<file path="src/rtl/fft_adapt_pkg.sv">
// Shared definitions for the FFT stream adapter.
//   ERR_MISMATCH / ERR_FLUSH : bit positions inside the 2-bit out_error field
//   ERR_CODE_*               : complete out_error codes
//   beat_ctl_t               : per-beat framing/status bits carried through the skid buffer
//   ch_width()               : channel tag width, never below 1 bit
package fft_adapt_pkg;

  localparam int ERR_MISMATCH = 0;
  localparam int ERR_FLUSH    = 1;

  localparam logic [1:0] ERR_CODE_NONE     = 2'b00;
  localparam logic [1:0] ERR_CODE_MISMATCH = 2'b01;
  localparam logic [1:0] ERR_CODE_FLUSH    = 2'b10;

  typedef struct packed {
    logic       sop;
    logic       eop;
    logic [1:0] error;
  } beat_ctl_t;

  function automatic int ch_width(input int n);
    return (n <= 1) ? 1 : $clog2(n);
  endfunction

endpackage

</file>
<file path="src/rtl/fft_skid_buf.sv">
// Two-entry registered skid buffer (FIFO of depth 2).
//   i_clk, i_rst_n : clock, async active-low reset
//   i_push, i_data : write one payload word (caller guarantees !o_full)
//   o_full         : registered, both entries occupied
//   o_valid, o_data, i_ready : read side, word leaves on o_valid & i_ready
// The full flag depends only on stored state, so the upstream ready has no
// combinational path from the downstream ready.
module fft_skid_buf #(
  parameter int W = 8
) (
  input  logic         i_clk,
  input  logic         i_rst_n,
  input  logic         i_push,
  input  logic [W-1:0] i_data,
  output logic         o_full,
  output logic         o_valid,
  input  logic         i_ready,
  output logic [W-1:0] o_data
);

  logic [W-1:0] r_mem [2];
  logic         r_wr_ptr;
  logic         r_rd_ptr;
  logic [1:0]   r_cnt;
  logic         w_pop;

  assign o_valid = (r_cnt != 2'd0);
  assign o_full  = r_cnt[1];
  assign o_data  = r_mem[r_rd_ptr];
  assign w_pop   = o_valid & i_ready;

  always_ff @(posedge i_clk or negedge i_rst_n) begin
    if (!i_rst_n) begin
      r_mem[0] <= '0;
      r_mem[1] <= '0;
      r_wr_ptr <= 1'b0;
      r_rd_ptr <= 1'b0;
      r_cnt    <= 2'd0;
    end else begin
      if (i_push) begin
        r_mem[r_wr_ptr] <= i_data;
        r_wr_ptr        <= ~r_wr_ptr;
      end
      if (w_pop) r_rd_ptr <= ~r_rd_ptr;
      case ({i_push, w_pop})
        2'b10:   r_cnt <= r_cnt + 2'd1;
        2'b01:   r_cnt <= r_cnt - 2'd1;
        default: r_cnt <= r_cnt;
      endcase
    end
  end

endmodule

</file>
<file path="src/rtl/fft_stream_adapter.sv">
// Avalon-ST packetiser in front of the FFT sink: cuts a tagged complex sample
// stream into 2**POINTS_LOG2-point frames, round-robins frames over CHANNELS,
// drops samples whose tag does not match the active channel (flagged on eop),
// and closes a frame early on in_flush with a zero-data eop beat.
// Optional build macro: FFT_ADAPT_ERRCNT_EN adds err_count (saturating count
// of eop beats transferred with a non-zero error code).
// Ports:
//   clk_clk, reset_reset_n         : clock, async active-low reset
//   in_valid/in_ready/in_data/in_channel/in_flush : sample input
//   out_valid/out_ready/out_data/out_channel/out_startofpacket/
//   out_endofpacket/out_error      : FFT sink side
module fft_stream_adapter
  import fft_adapt_pkg::*;
#(
  parameter int DATA_W      = 22,
  parameter int POINTS_LOG2 = 10,
  parameter int CHANNELS    = 1,
  localparam int CH_W       = ch_width(CHANNELS)
) (
  input  logic                clk_clk,
  input  logic                reset_reset_n,
  input  logic                in_valid,
  output logic                in_ready,
  input  logic [2*DATA_W-1:0] in_data,
  input  logic [CH_W-1:0]     in_channel,
  input  logic                in_flush,
  output logic                out_valid,
  input  logic                out_ready,
  output logic [2*DATA_W-1:0] out_data,
  output logic [CH_W-1:0]     out_channel,
  output logic                out_startofpacket,
  output logic                out_endofpacket,
  output logic [1:0]          out_error
`ifdef FFT_ADAPT_ERRCNT_EN
  ,
  output logic [15:0]         err_count
`endif
);

  typedef struct packed {
    logic [2*DATA_W-1:0] data;
    logic [CH_W-1:0]     channel;
    beat_ctl_t           ctl;
  } beat_t;

  localparam int BEAT_W = $bits(beat_t);

  logic [POINTS_LOG2-1:0] r_cnt;
  logic [CH_W-1:0]        r_ach;
  logic                   r_mm;
  logic                   r_pf;
  logic                   r_rdy_en;

  logic                   w_full;
  logic                   w_tag_ok;
  logic                   w_accept;
  logic                   w_take;
  logic                   w_flush_emit;
  logic                   w_push;
  logic                   w_last;
  logic [CH_W-1:0]        w_ach_next;
  beat_t                  w_beat;
  logic [BEAT_W-1:0]      w_sb_data;
  beat_t                  w_out;

  // r_rdy_en keeps in_ready low while in reset and releases it one edge later.
  assign w_tag_ok     = (CHANNELS == 1) || (in_channel == r_ach);
  assign in_ready     = r_rdy_en & ~w_full & ~r_pf & ~in_flush;
  assign w_accept     = in_valid & in_ready;
  assign w_take       = w_accept & w_tag_ok;
  assign w_flush_emit = r_pf & ~w_full;
  assign w_push       = w_take | w_flush_emit;
  assign w_last       = &r_cnt;
  assign w_ach_next   = (r_ach == CH_W'(CHANNELS - 1)) ? '0 : r_ach + 1'b1;

  always_comb begin
    w_beat         = '0;
    w_beat.channel = r_ach;
    if (w_flush_emit) begin
      w_beat.ctl.eop                 = 1'b1;
      w_beat.ctl.error[ERR_FLUSH]    = 1'b1;
      w_beat.ctl.error[ERR_MISMATCH] = r_mm;
    end else begin
      w_beat.data                    = in_data;
      w_beat.ctl.sop                 = (r_cnt == '0);
      w_beat.ctl.eop                 = w_last;
      w_beat.ctl.error[ERR_MISMATCH] = w_last & r_mm;
    end
  end

  always_ff @(posedge clk_clk or negedge reset_reset_n) begin
    if (!reset_reset_n) begin
      r_cnt    <= '0;
      r_ach    <= '0;
      r_mm     <= 1'b0;
      r_pf     <= 1'b0;
      r_rdy_en <= 1'b0;
    end else begin
      r_rdy_en <= 1'b1;
      if (w_flush_emit) begin
        r_cnt <= '0;
        r_ach <= '0;
        r_mm  <= 1'b0;
        r_pf  <= 1'b0;
      end else if (in_flush && !r_pf) begin
        // Empty frame: nothing to close, just realign to channel 0.
        if (r_cnt != '0) begin
          r_pf <= 1'b1;
        end else begin
          r_ach <= '0;
          r_mm  <= 1'b0;
        end
      end else if (w_take) begin
        r_cnt <= r_cnt + 1'b1;
        if (w_last) begin
          r_ach <= w_ach_next;
          r_mm  <= 1'b0;
        end
      end else if (w_accept) begin
        r_mm <= 1'b1;
      end
    end
  end

  fft_skid_buf #(.W(BEAT_W)) u_skid (
    .i_clk   (clk_clk),
    .i_rst_n (reset_reset_n),
    .i_push  (w_push),
    .i_data  (w_beat),
    .o_full  (w_full),
    .o_valid (out_valid),
    .i_ready (out_ready),
    .o_data  (w_sb_data)
  );

  assign w_out             = beat_t'(w_sb_data);
  assign out_data          = w_out.data;
  assign out_channel       = w_out.channel;
  assign out_startofpacket = w_out.ctl.sop;
  assign out_endofpacket   = w_out.ctl.eop;
  // A drained entry may still hold an eop beat's error; keep it off the bus.
  assign out_error         = out_valid ? w_out.ctl.error : ERR_CODE_NONE;

`ifdef FFT_ADAPT_ERRCNT_EN
  always_ff @(posedge clk_clk or negedge reset_reset_n) begin
    if (!reset_reset_n) begin
      err_count <= 16'd0;
    end else if (out_valid && out_ready && out_endofpacket &&
                 (out_error != ERR_CODE_NONE) && (err_count != 16'hFFFF)) begin
      err_count <= err_count + 16'd1;
    end
  end
`endif

endmodule

</file>
<file path="config.mk">
export PLATFORM = ihp-sg13g2
export DESIGN_NAME = fft_stream_adapter
export DESIGN_NICKNAME = d
export VERILOG_FILES = /design/src/rtl/fft_adapt_pkg.sv /design/src/rtl/fft_skid_buf.sv /design/src/rtl/fft_stream_adapter.sv
export SDC_FILE = /design/constraint.sdc
export NUM_CORES = 1
export LEC_CHECK = 0
export ABC_AREA = 0
export BUFFER_PORTS_ARGS = -buffer_cell sg13g2_buf_2
export CAP_MARGIN = 0
export CORE_ASPECT_RATIO = 0.8
export CORE_MARGIN = 22
export CORE_UTILIZATION = 56
export DETAILED_ROUTE_END_ITERATION = 16
export PLACE_DENSITY = 0.82
export SETUP_SLACK_MARGIN = 0.3
export SLEW_MARGIN = 20
export SYNTH_ARGS = -nofsm -noshare
export SYNTH_HDL_FRONTEND = slang
export SYNTH_SLANG_ARGS = --single-unit
</file>
<file path="constraint.sdc">
create_clock -name clk_clk -period 1.5 [get_ports clk_clk]
set_input_delay 0.225 -clock clk_clk [delete_from_list [all_inputs] [get_ports clk_clk]]
set_output_delay 0.225 -clock clk_clk [all_outputs]
set_load 0.01 [all_outputs]
</file>
==> reports/summary.log, run 1 <==
qor: status.outcome finished with violations
qor: status.violated_checks fanout limit
qor: clock_tree.cts_tree done
qor: setup_path.path_class reg -> out
qor: floorplanning.die_w 190 um
qor: setup_path.cp-endpoint out_endofpacket
qor: yosys.ys_seq_area_share 56.4%
qor: placement.portBuffers 97
qor: power_and_ir_drop.leakage_power_total 418 nW
qor: layout.layout_commonest_cell sg13g2_mux2_1
qor: layout.finalNonFillerCells 560
qor: route.routedWlPerCell 31.2 um
qor: floorplanning.design.core.area 0.0165 sq mm
qor: floorplanning.tapCellCount 0
qor: global_routing.first_global_vias 3,914
qor: layout.finish.net_count 610
qor: setup_path.reg2reg_to u_skid.r_mem[56]
qor: timing.tightestPinTransition 303 ps
qor: placement.detailed_place_hpwl 13,100 um
qor: yosys.simple_logic_cell_fraction_of_the_synthesized_area 8.64%
qor: global_routing.globalRouteTotalUtil 7.76%
qor: route.detail_route.drc_violations 0
qor: yosys.synth_compound_gate_area_share 2.05%
qor: clock_tree.cts_htree_levels 4
qor: timing.finClkSkew 6.05 ps
qor: floorplanning.die_area 0.0306 sq mm
qor: clock_tree.cts_max_path_buffers 2
qor: floorplanning.floorplan.initialDensity 57.7%
qor: setup_path.regToRegSetupSlack 360 ps
qor: layout.fillers 673
qor: timing.report.final.setup_viol 0
qor: layout.layout.cells.most_common_list sg13g2_mux2_1, sg13g2_dfrbpq_1, sg13g2_buf_2
qor: hold_path.worstHoldPathType in -> reg
qor: floorplanning.design.portCount 101
qor: timing.period_share 79.7%
qor: timing.fmax 836 MHz
qor: clock_tree.cts-root-buf sg13g2_buf_8
qor: yosys.synth_top_cell_by_area sg13g2_dfrbpq_1
qor: yosys.ys_top_cells_by_area sg13g2_dfrbpq_1, sg13g2_mux2_1, sg13g2_and2_1
qor: layout.area.growth.synth_to_final 21.1%
qor: yosys.yosys.area.top_type_share 56.4%
qor: timing.final_period_minus_worst_setup_slack 1200 ps
qor: route.num_vias 3,405
qor: route.antenna_violating_nets_post_route 0
qor: setup_path.crit_path_end_kind primary output
qor: setup_path.timing.critical_path.from u_skid.r_rd_ptr
qor: yosys.synthMuxAreaShare 26.4%
qor: setup_path.critical_path_required 1270 ps
qor: yosys.synth_flop_cell sg13g2_dfrbpq_1
qor: layout.drive_gt1_share 25.9%
qor: placement.pre_cts_slack 148 ps
qor: global_routing.gr-total-overflow 0
qor: route.drtPass1Iterations 4
qor: yosys.yosys.area_share.xor_xnor 1.06%
qor: clock_tree.clock-sinks 110
qor: setup_path.path_max_fanout 7
qor: route.vias_per_cell 6.08
qor: clock_tree.number_of_buffers_created_by_cts 17
qor: clock_tree.worst_setup_hold_path_clk_slew 30 ps
qor: power_and_ir_drop.total_power 13.2 mW
qor: yosys.main_combinational_cell_family_by_area_after_synthesis multiplexers
qor: global_routing.pin_count_of_the_biggest_net_entering_global_routing 17
qor: power_and_ir_drop.vdd_ir_drop_max 26.5 mV
qor: yosys.instance_count_of_the_mapped_netlist 399
qor: global_routing.grt_antenna_before_repair 0
qor: job.cap_violations 0
qor: floorplanning.placement_rows 30
qor: layout.multi_input_comb_area 0.00365 sq mm
qor: layout.seq_area 0.00539 sq mm
qor: placement.placed_cells 531
qor: setup_path.crit_arrival 970 ps
qor: power_and_ir_drop.power_density 1150 mW/mm^2
qor: clock_tree.cts_hold_buffers 0
qor: yosys.yosysWarnings 1
qor: timing.drv_fanout 1
qor: timing.finalWorstSetupSlack 304 ps
qor: clock_tree.clkLatencyLatePin 300 ps
qor: setup_path.regToRegStartpoint u_skid.r_cnt[1]
qor: layout.antennaDiodeCount 0
qor: yosys.postSynthAreaPerCell 23.9 sq um
qor: timing.setup_repair_after_global_routing_missed_its_margin yes
qor: yosys.post_synth_num_cell_types 33
qor: timing.timing.setup.tns 0 ps
qor: setup_path.ff2ff_path_depth 5
qor: timing.final_hold_viol_count 0
qor: yosys.post_synth_instance_area 0.00955 sq mm
qor: timing.timing_max_transition_violations_final 0
qor: yosys.synth.ff_latch_count 110
qor: route.totalWireLength 17,500 um
qor: global_routing.grt_first_pass_wirelength 26,900 um
qor: timing.maxSlewHeadroom 87.9%
qor: setup_path.kind_of_start_point_of_the_critical_path register
qor: floorplanning.die_height 161 um
qor: placement.gp_congestion 0.553
qor: route.detail_route.iter0.violations 85
-- final cells by class --
type | count | share of cell area (%)
sequential | 110 | 46.6
clock buffer | 17 | 6.48
multi-input combinational | 253 | 31.5
clock inverter | 2 | 0.0941
inverter | 5 | 0.235
tie | 3 | 0.188
timing repair buffer | 170 | 14.9
-- per-stage QoR --
step	instance area, sq um	hold slack, ps	util, %
after global placement	10500	285	63.3
after floorplan	9560	270	-
final	11600	132	69.9
after global routing	11600	100	69.9
after detailed placement	10500	298	63.3
after CTS	11300	124	68.4
-- what timing repair did --
action                                  4_1_cts  5_1_grt
setup buffers                                 0       10
resized for setup                            21       15
endpoints found under the setup margin       49      114
pin swaps                                     1        3
-- cell families after synthesis --
group	Yosys count
mux	139
flops	110
simple gates	87
buf+inv	34
compound gates	20
xor+xnor	7
other cells	2
-- Yosys cell counts (4+ instances only) --
cell type / instances
sg13g2_o21ai_1: 8
sg13g2_mux2_1: 139
sg13g2_buf_8: 5
sg13g2_and2_1: 48
sg13g2_buf_16: 4
sg13g2_a21oi_1: 8
sg13g2_buf_1: 9
sg13g2_inv_1: 5
sg13g2_buf_2: 9
sg13g2_nor2_1: 8
sg13g2_dfrbpq_1: 110
sg13g2_or3_1: 5
sg13g2_nand4_1: 6
sg13g2_xnor2_1: 5
-- layer usage --
metal / up-vias / share of wire (%) / wire (um) / GRT usage (%)
Metal1: 1797 / - / - / -
Metal3: 37 / 46 / 8040 / 12.8
Metal5: - / 0 / 0 / 0
Metal2: 1571 / 52 / 9160 / 18.8
Metal4: 0 / 1.6 / 279 / 0.0883
-- power by group --
group | internal [mW] | total, mW | switching [mW]
registers | 5.76 | 6.23 | 0.470
logic | 2.80 | 4.61 | 1.81
clock network | 1.60 | 2.41 | 0.805
-- flip-flops by register name, indices dropped and copies added, names as in the netlist --
signal           cells
u_skid.r_rd_ptr      1
r_pf                 1
r_rdy_en             1
u_skid.r_cnt         2
u_skid.r_mem        94
u_skid.r_wr_ptr      1
r_cnt               10
-- how the worst min path moves through the flow --
stage                          start                to  cells after the start
floorplan           u_skid.r_mem[50]  u_skid.r_mem[50]                      2
global placement    u_skid.r_mem[50]  u_skid.r_mem[50]                      2
detailed placement  u_skid.r_mem[50]  u_skid.r_mem[50]                      2
CTS                         in_flush              r_pf                      3
global route                in_flush              r_pf                      3
finish                      in_flush              r_pf                      3
-- worst max-delay path: stages (launching register included) --
cell             delay (ps)
sg13g2_dfrbpq_2         210
sg13g2_buf_8            110
sg13g2_buf_1             80
sg13g2_mux2_1           170
sg13g2_buf_2            100
Power figures use the tool's default switching activity.
==> run 2, diff against run 1 <==
--- a/config.mk
+++ b/config.mk
@@ -5,7 +5,7 @@
 export SDC_FILE = /design/constraint.sdc
 export NUM_CORES = 1
 export LEC_CHECK = 0
-export ABC_AREA = 0
+export ABC_AREA = 1
 export BUFFER_PORTS_ARGS = -buffer_cell sg13g2_buf_2
 export CAP_MARGIN = 0
 export CORE_ASPECT_RATIO = 0.8
==> constraint.sdc (replaced) <==
create_clock -name clk_clk -period 1.2 [get_ports clk_clk]
set_input_delay 0.18 -clock clk_clk [delete_from_list [all_inputs] [get_ports clk_clk]]
set_output_delay 0.18 -clock clk_clk [all_outputs]
set_load 0.01 [all_outputs]
==> run 2 against run 1 <==
Against the previous run:
- the flow finishes with violations (fanout limit, setup timing)
- clock skew up 11 ps
- final area up 21%
- first-iteration DRC count rose to 6.2 times the previous value
- largest power group is now combinational cells
- highest routed layer is now Metal5
==> reports/summary.log, run 2 <==
qor: timing.finalWorstSetupSlack -26.9 ps [was 304 ps]
qor: setup_path.path_class reg -> reg [was reg -> out]
qor: layout.layout.cells.most_common_list sg13g2_nand2_1, sg13g2_buf_2, sg13g2_dfrbpq_1 [was sg13g2_mux2_1, sg13g2_dfrbpq_1, sg13g2_buf_2]
qor: setup_path.ff2ff_path_depth 9 [was 5]
qor: global_routing.globalRouteTotalUtil 9.86% [was 7.76%]
qor: floorplanning.tapCellCount 0 [unchanged]
qor: timing.finClkSkew 17.5 ps [was 6.05 ps]
qor: floorplanning.die_height 159 um [was 161 um]
qor: timing.fmax 815 MHz
qor: floorplanning.die_w 187 um [was 190 um]
qor: route.num_vias 5,050 [was 3,405]
qor: global_routing.first_global_vias 4,653 [was 3,914]
qor: floorplanning.floorplan.initialDensity 56.9% [was 57.7%]
qor: global_routing.grt_first_pass_wirelength 33,700 um [was 26,900 um]
qor: timing.final_period_minus_worst_setup_slack 1230 ps
qor: yosys.synth.ff_latch_count 110 [unchanged]
qor: power_and_ir_drop.total_power 19.7 mW [was 13.2 mW]
qor: power_and_ir_drop.vdd_ir_drop_max 26.1 mV [was 26.5 mV]
qor: power_and_ir_drop.power_density 1410 mW/mm^2 [was 1150 mW/mm^2]
qor: clock_tree.number_of_buffers_created_by_cts 17 [unchanged]
qor: power_and_ir_drop.leakage_power_total 323 nW [was 418 nW]
qor: clock_tree.cts_max_path_buffers 2 [unchanged]
qor: hold_path.worstHoldPathType in -> reg [unchanged]
qor: setup_path.critical_path_required 1350 ps [was 1270 ps]
qor: floorplanning.design.core.area 0.0162 sq mm [was 0.0165 sq mm]
qor: timing.timing_max_transition_violations_final 0 [unchanged]
qor: layout.max_flop_register u_skid.r_mem [unchanged]
qor: placement.pre_cts_slack 30.3 ps [was 148 ps]
qor: timing.report.final.setup_viol 11 [was 0]
qor: yosys.ys_seq_area_share 58.4% [was 56.4%]
qor: setup_path.critPathMaxStageDelay 180 ps [was 210 ps]
qor: layout.finalInstanceArea 0.0139 sq mm [was 0.0116 sq mm]
qor: route.vias_per_cell 6.80 [was 6.08]
qor: placement.gp_congestion 0.527 [was 0.553]
qor: global_routing.pin_count_of_the_biggest_net_entering_global_routing 17 [unchanged]
qor: layout.layout_commonest_cell sg13g2_nand2_1 [was sg13g2_mux2_1]
qor: route.routedWlPerCell 36.7 um [was 31.2 um]
qor: route.detail_route.iter0.violations 525 [was 85]
qor: global_routing.grt_antenna_before_repair 0 [unchanged]
qor: placement.portBuffers 97 [unchanged]
qor: timing.tightestPinTransition 281 ps [was 303 ps]
qor: timing.maxSlewHeadroom 88.8% [was 87.9%]
qor: yosys.yosys.area.top_type_share 58.4% [was 56.4%]
qor: floorplanning.placement_rows 30 [unchanged]
qor: setup_path.kind_of_start_point_of_the_critical_path register [unchanged]
qor: timing.period_share 102%
qor: global_routing.gr-total-overflow 0 [unchanged]
qor: floorplanning.design.portCount 101 [unchanged]
qor: clock_tree.clkLatencyLatePin 310 ps [was 300 ps]
qor: status.violated_checks fanout limit, setup timing [was fanout limit]
qor: layout.finish.net_count 780 [was 610]
qor: clock_tree.cts_hold_buffers 0 [unchanged]
qor: setup_path.path_max_fanout 5 [was 7]
qor: clock_tree.worst_setup_hold_path_clk_slew 30 ps [about the same]
qor: yosys.synth_flop_cell sg13g2_dfrbpq_1 [unchanged]
qor: layout.area.growth.synth_to_final 51.2% [was 21.1%]
qor: yosys.yosysWarnings 1 [unchanged]
qor: layout.largest_registers u_skid.r_mem: 94 flops, r_cnt: 10 flops, u_skid.r_cnt: 2 flops [unchanged]
qor: job.cap_violations 0 [unchanged]
qor: placement.detailed_place_hpwl 13,600 um [was 13,100 um]
qor: setup_path.crit_arrival 1380 ps [was 970 ps]
qor: setup_path.worst_path_max_delay_cell sg13g2_dfrbpq_1 [was sg13g2_dfrbpq_2]
qor: layout.antennaDiodeCount 0 [unchanged]
qor: setup_path.crit_path_end_kind register [was primary output]
qor: timing.drv_fanout 1 [unchanged]
qor: setup_path.worstPathCellList inv_2 > nor2_2 > nand3_1 > nand2_2 > nand2_2 > buf_8 > buf_8 > buf_16 > o21ai_1 [was buf_8 > buf_1 > mux2_1 > buf_2]
qor: status.outcome finished with violations [unchanged]
qor: hold_path.hold_path_depth 3 [unchanged]
qor: clock_tree.cts_tree done [unchanged]
qor: yosys.post_synth_instance_area 0.00922 sq mm [was 0.00955 sq mm]
qor: timing.setup_repair_after_global_routing_missed_its_margin yes [unchanged]
qor: yosys.synth_top_cell_by_area sg13g2_dfrbpq_1 [unchanged]
qor: clock_tree.cts-root-buf sg13g2_buf_8 [unchanged]
qor: floorplanning.die_area 0.0298 sq mm [was 0.0306 sq mm]
qor: layout.drive_gt1_share 36.7% [was 25.9%]
qor: yosys.instance_count_of_the_mapped_netlist 512 [was 399]
qor: layout.largest_register_ff_count 94 [unchanged]
qor: route.detail_route.drc_violations 0 [unchanged]
qor: clock_tree.clock-sinks 110 [unchanged]
qor: yosys.yosys-top-cells-count sg13g2_nand2_1, sg13g2_dfrbpq_1, sg13g2_o21ai_1 [was sg13g2_mux2_1, sg13g2_dfrbpq_1, sg13g2_and2_1]
qor: yosys.postSynthAreaPerCell 18.0 sq um [was 23.9 sq um]
qor: yosys.ys_top_cells_by_area sg13g2_dfrbpq_1, sg13g2_nand2_1, sg13g2_o21ai_1 [was sg13g2_dfrbpq_1, sg13g2_mux2_1, sg13g2_and2_1]
qor: timing.timing.setup.tns -105 ps [was 0 ps]
qor: yosys.yosysMostFrequentCell sg13g2_nand2_1 [was sg13g2_mux2_1]
qor: route.drtPass1Iterations 4 [unchanged]
qor: route.totalWireLength 27,300 um [was 17,500 um]
qor: timing.final_hold_viol_count 0 [unchanged]
qor: route.antenna_violating_nets_post_route 0 [unchanged]
qor: clock_tree.cts_htree_levels 4 [unchanged]
qor: yosys.post_synth_num_cell_types 25 [was 33]
qor: placement.place_area 0.0105 sq mm [about the same]
[run 2: cell types whose count changed after synthesis, moves of 6 or more]
cell / previous run / this run
sg13g2_buf_4: 2 / 14
sg13g2_mux2_1: 139 / 46
sg13g2_nand2_1: 2 / 157
sg13g2_o21ai_1: 8 / 94
sg13g2_nand3_1: 1 / 7
sg13g2_and2_1: 48 / 2
sg13g2_inv_1: 5 / 16
[run 2: critical path: cells and delay by family, from the launching register on]
| family | cells | cell delay (ps) |
|---|---|---|
| simple gates | 4 | 430 |
| buf+inv | 4 | 310 |
| flops | 1 | 180 |
| compound gates | 1 | 160 |
[run 2: final cells by class]
cell class,count,area [sq um]
clock buffers,30,844
clock inverters,2,10.9
fillers,415,2270
inverters,17,120
multi-input cells,350,3530
flip-flops and latches,110,5400
tie cells,3,21.8
repair buffers,231,4020
[run 2: final timing paths]
check,startpoint,endpoint,slack (ps)
worst min-delay path,in_data[4],u_skid.r_mem[58],80
max in group asynchronous,reset_reset_n,u_skid.r_mem[91],540
worst max-delay path,r_rdy_en,u_skid.r_mem[32],-30
worst min register to register,u_skid.r_mem[57],u_skid.r_mem[57],290
worst max register to register,r_rdy_en,u_skid.r_mem[32],-30
min in group asynchronous,reset_reset_n,u_skid.r_mem[55],250
[run 2: repair_timing]
item                       CTS  global route
setup buffers               34            21
gates resized for setup    158            78
pin swaps                   80            23
setup endpoints to repair  154           157
[run 2: stage by stage]
step           util [%]  instances  hold WS (ps)
3_3_place_gp       64.6        656           276
3_5_place_dp       64.6        656           281
6_report           86.0        743          77.0
5_1_grt            86.0        743          54.3
4_1_cts            80.5        722          64.1
2_1_floorplan         -        513           267
[run 2: layer usage]
layer   global-route usage, %  wire (um)  vias up
Metal5                      0          3        -
Metal3                   13.8      10400      280
Metal4                  0.791       1810        2
Metal1                      -          -     2243
Metal2                   26.5      15100     2525
[run 2: logic make-up (layout without fill, tap and decap cells)]
group / after synthesis / in the layout / synth area share (%)
buffers and inverters: 50 / 280 / 5.21
multiplexers: 46 / 46 / 9.05
AO/OA/AOI/OAI: 102 / 102 / 10.0
XOR/XNOR: 4 / 4 / 0.630
other: 2 / 3 / 0.157
flip-flops: 110 / 110 / 58.4
AND/OR/NAND/NOR: 198 / 198 / 16.5
[run 2: power breakdown]
| group | total [mW] | switching [mW] | internal, mW |
|---|---|---|---|
| Clock | 3.30 | 1.17 | 2.12 |
| Combinational | 8.72 | 3.72 | 5.00 |
| Sequential | 7.67 | 0.673 | 7.00 |
==> run 3, diff against run 2 <==
--- a/config.mk
+++ b/config.mk
@@ -12,7 +12,9 @@
 export CORE_MARGIN = 22
 export CORE_UTILIZATION = 56
 export DETAILED_ROUTE_END_ITERATION = 16
+export GPL_TIMING_DRIVEN = 0
 export PLACE_DENSITY = 0.82
+export REMOVE_ABC_BUFFERS = 1
 export SETUP_SLACK_MARGIN = 0.3
 export SLEW_MARGIN = 20
 export SYNTH_ARGS = -nofsm -noshare
==> run 3 against run 2 <==
Against the previous run:
- the flow still finishes with violations (fanout limit, setup timing)
- final cell count decreased by 4.4%
- sequential power shrank 2%
- critical path depth is 2 higher
- wire length fell by 16%
- die area is the same
- clock-buffer cell count fell by 13
- via count is 8.9% lower
- sequential cell count did not move
- sequential share of layout area rose by 1.8 points
- setup slack worse by 32 ps
- critical endpoint is now u_skid.r_mem[77]
- highest routed layer is now Metal4
==> reports/summary.log, run 3 (synthesis gave the netlist of run 2 again) <==
qor: route.routedWlPerCell 32.2 um [was 36.7 um]
qor: timing.final_hold_viol_count 0 [unchanged]
qor: job.cap_violations 0 [unchanged]
qor: clock_tree.worst_setup_hold_path_clk_slew 30 ps [about the same]
qor: layout.layout.cells.most_common_list sg13g2_nand2_1, sg13g2_dfrbpq_1, sg13g2_buf_2 [was sg13g2_nand2_1, sg13g2_buf_2, sg13g2_dfrbpq_1]
qor: floorplanning.design.core.area 0.0162 sq mm [unchanged]
qor: setup_path.crit_arrival 1400 ps [was 1380 ps]
qor: floorplanning.tapCellCount 0 [unchanged]
qor: timing.drv_fanout 1 [unchanged]
qor: layout.finalInstanceArea 0.0133 sq mm [was 0.0139 sq mm]
qor: setup_path.regToRegSetupSlack -60 ps [was -30 ps]
qor: status.violated_checks fanout limit, setup timing [unchanged]
qor: route.metal3WireLength 9100 um [was 10,400 um]
qor: timing.period_share 105% [was 102%]
qor: route.num_vias 4,599 [was 5,050]
qor: power_and_ir_drop.power_density 1390 mW/mm^2 [was 1410 mW/mm^2]
qor: timing.finalWorstSetupSlack -59.2 ps [was -26.9 ps]
qor: timing.fmax 794 MHz [was 815 MHz]
qor: placement.pre_cts_slack -801 ps [was 30.3 ps]
qor: hold_path.worstHoldPathType in -> reg [unchanged]
qor: layout.max_flop_register u_skid.r_mem [unchanged]
qor: placement.portBuffers 97 [unchanged]
qor: power_and_ir_drop.vdd_ir_drop_max 42.9 mV [was 26.1 mV]
qor: floorplanning.placement_rows 30 [unchanged]
qor: setup_path.critical_path_required 1350 ps [about the same]
qor: route.detail_route.wirelength.metal2 12,500 um [was 15,100 um]
qor: route.detail_route.drc_violations 0 [unchanged]
qor: route.metal4RoutedLength 1250 um [was 1810 um]
qor: route.drtPass1Iterations 4 [unchanged]
qor: global_routing.gr-total-overflow 0 [unchanged]
qor: power_and_ir_drop.combPwrFrac 42.7% [was 44.3%]
qor: global_routing.first_global_vias 4,472 [was 4,653]
qor: clock_tree.cts-root-buf sg13g2_buf_8 [unchanged]
qor: global_routing.grt_antenna_before_repair 0 [unchanged]
qor: floorplanning.design.portCount 101 [unchanged]
qor: power_and_ir_drop.p_int 13.6 mW [was 14.1 mW]
qor: setup_path.regToRegStartpoint u_skid.r_cnt[1] [was r_rdy_en]
qor: layout.area.growth.synth_to_final 44.4% [was 51.2%]
qor: timing.final_period_minus_worst_setup_slack 1260 ps [was 1230 ps]
qor: timing.maxSlewHeadroom 90.2% [was 88.8%]
qor: floorplanning.die_w 187 um [unchanged]
qor: status.outcome finished with violations [unchanged]
qor: power_and_ir_drop.power.sequential.fraction 40.8% [was 39.0%]
qor: setup_path.kind_of_start_point_of_the_critical_path register [unchanged]
qor: timing.setup_repair_after_global_routing_missed_its_margin yes [unchanged]
qor: clock_tree.clkLatencyLatePin 300 ps [was 310 ps]
qor: floorplanning.die_area 0.0298 sq mm [unchanged]
qor: route.antenna_violating_nets_post_route 0 [unchanged]
qor: clock_tree.cts_htree_levels 4 [unchanged]
qor: power_and_ir_drop.p_switching 4.93 mW [was 5.56 mW]
qor: clock_tree.cts_max_path_buffers 2 [unchanged]
qor: setup_path.timing.critical_path.from u_skid.r_cnt[1] [was r_rdy_en]
qor: route.vias_per_cell 6.48 [was 6.80]
qor: setup_path.crit_path_end_kind register [unchanged]
qor: global_routing.globalRouteTotalUtil 9.68% [was 9.86%]
qor: placement.gp_congestion 0.528 [was 0.527]
qor: setup_path.reg2reg_to u_skid.r_mem[77] [was u_skid.r_mem[32]]
qor: placement.detailed_place_hpwl 14,000 um [was 13,600 um]
qor: power_and_ir_drop.leakage_power_total 343 nW [was 323 nW]
qor: layout.drive_gt1_share 32.0% [was 36.7%]
qor: placement.place_area 0.0102 sq mm [was 0.0105 sq mm]
qor: setup_path.path_max_fanout 8 [was 5]
qor: hold_path.min_delay_worst_endpoint u_skid.r_mem[9] [was u_skid.r_mem[58]]
qor: hold_path.hold_path_depth 3 [unchanged]
qor: layout.layout_commonest_cell sg13g2_nand2_1 [unchanged]
qor: layout.antennaDiodeCount 0 [unchanged]
qor: layout.largest_registers u_skid.r_mem: 94 flops, r_cnt: 10 flops, u_skid.r_cnt: 2 flops [unchanged]
qor: timing.finClkSkew 4.89 ps [was 17.5 ps]
qor: clock_tree.clock-sinks 110 [unchanged]
qor: timing.timing_max_transition_violations_final 0 [unchanged]
qor: power_and_ir_drop.power.share.clock 16.5% [was 16.7%]
qor: layout.largest_register_ff_count 94 [unchanged]
qor: timing.report.final.setup_viol 8 [was 11]
qor: timing.tightestPinTransition 246 ps [was 281 ps]
qor: route.totalWireLength 22,900 um [was 27,300 um]
qor: global_routing.pin_count_of_the_biggest_net_entering_global_routing 17 [unchanged]
qor: clock_tree.number_of_buffers_created_by_cts 17 [unchanged]
qor: setup_path.ff2ff_path_depth 11 [was 9]
qor: clock_tree.cts_tree done [unchanged]
qor: floorplanning.floorplan.initialDensity 56.9% [unchanged]
qor: hold_path.hold_path_startpoint in_data[4] [unchanged]
qor: floorplanning.die_height 159 um [unchanged]
qor: setup_path.path_class reg -> reg [unchanged]
qor: global_routing.grt_first_pass_wirelength 33,100 um [was 33,700 um]
qor: power_and_ir_drop.switching_share 26.7% [was 28.3%]
qor: layout.finish.net_count 760 [was 780]
qor: route.detail_route.iter0.violations 319 [was 525]
-- run 3: changes by cell type in the layout (fill, tap and decap cells not counted), sizes merged --
cell / before / now
buf: 261 / 228
-- run 3: stage by stage --
stage	instances	TNS, ps	power [mW]	hold WS (ps)	util [%]
2_1_floorplan	480	-49900	10.1	267	-
3_3_place_gp	577	-185480	11.6	277	60.0
3_5_place_dp	646	-58120	12.0	280	63.1
4_1_cts	702	0	17.7	60.5	80.2
5_1_grt	710	-2970	19.2	57.0	82.1
6_report	710	-133	18.5	74.5	82.1
-- run 3: worst max-delay path by stage --
stage,to,cells past startpoint
floorplan,u_skid.r_mem[10],5
global placement,u_skid.r_mem[8],5
detailed placement,u_skid.r_mem[63],12
CTS,out_data[5],5
global route,r_pf,15
finish,u_skid.r_mem[77],11
-- run 3: per-layer routing --
| metal | track usage [%] | part of all wire, % | vias up |
|---|---|---|---|
| Metal1 | - | - | 2187 |
| Metal2 | 26.3 | 55 | 2216 |
| Metal3 | 13.8 | 40 | 196 |
| Metal4 | 0.179 | 5.5 | 0 |
| Metal5 | 0 | 0 | - |
-- run 3: cell type report --
type,count,area (sq um)
flip-flops and latches,110,5390
repair buffers,211,3570
multi-input cells,350,3450
fillers,494,2900
clock buffers,17,749
inverters,17,122
tie cells,3,21.8
clock inverters,2,10.9
-- run 3: power groups by stage --
stage / clock (mW) / sequential [mW] / combinational, mW
floorplan: 0 / 7.48 / 2.66
global placement: 0 / 7.62 / 4.01
detailed placement: 0 / 7.48 / 4.55
CTS: 3.04 / 7.48 / 7.23
global route: 3.18 / 7.62 / 8.39
finish: 3.06 / 7.54 / 7.89
-- run 3: timing repair --
action / 4_1_cts / 5_1_grt
hold buffers: 0 / 0
setup buffers: 37 / 8
hold endpoints to repair: 0 / 0
setup endpoints to repair: 158 / 157
cloned: 0 / 0
gates resized for setup: 205 / 27
pin swaps: 79 / 15
-- run 3: critical path, stage by stage, from the launching register on --
cell	delay (ps)
sg13g2_dfrbpq_2	220
sg13g2_nor2_2	100
sg13g2_inv_4	60
sg13g2_buf_16	80
sg13g2_buf_16	70
sg13g2_nand2_2	50
sg13g2_nand2_2	60
sg13g2_buf_8	90
sg13g2_buf_16	90
sg13g2_buf_16	80
sg13g2_buf_16	80
sg13g2_o21ai_1	140
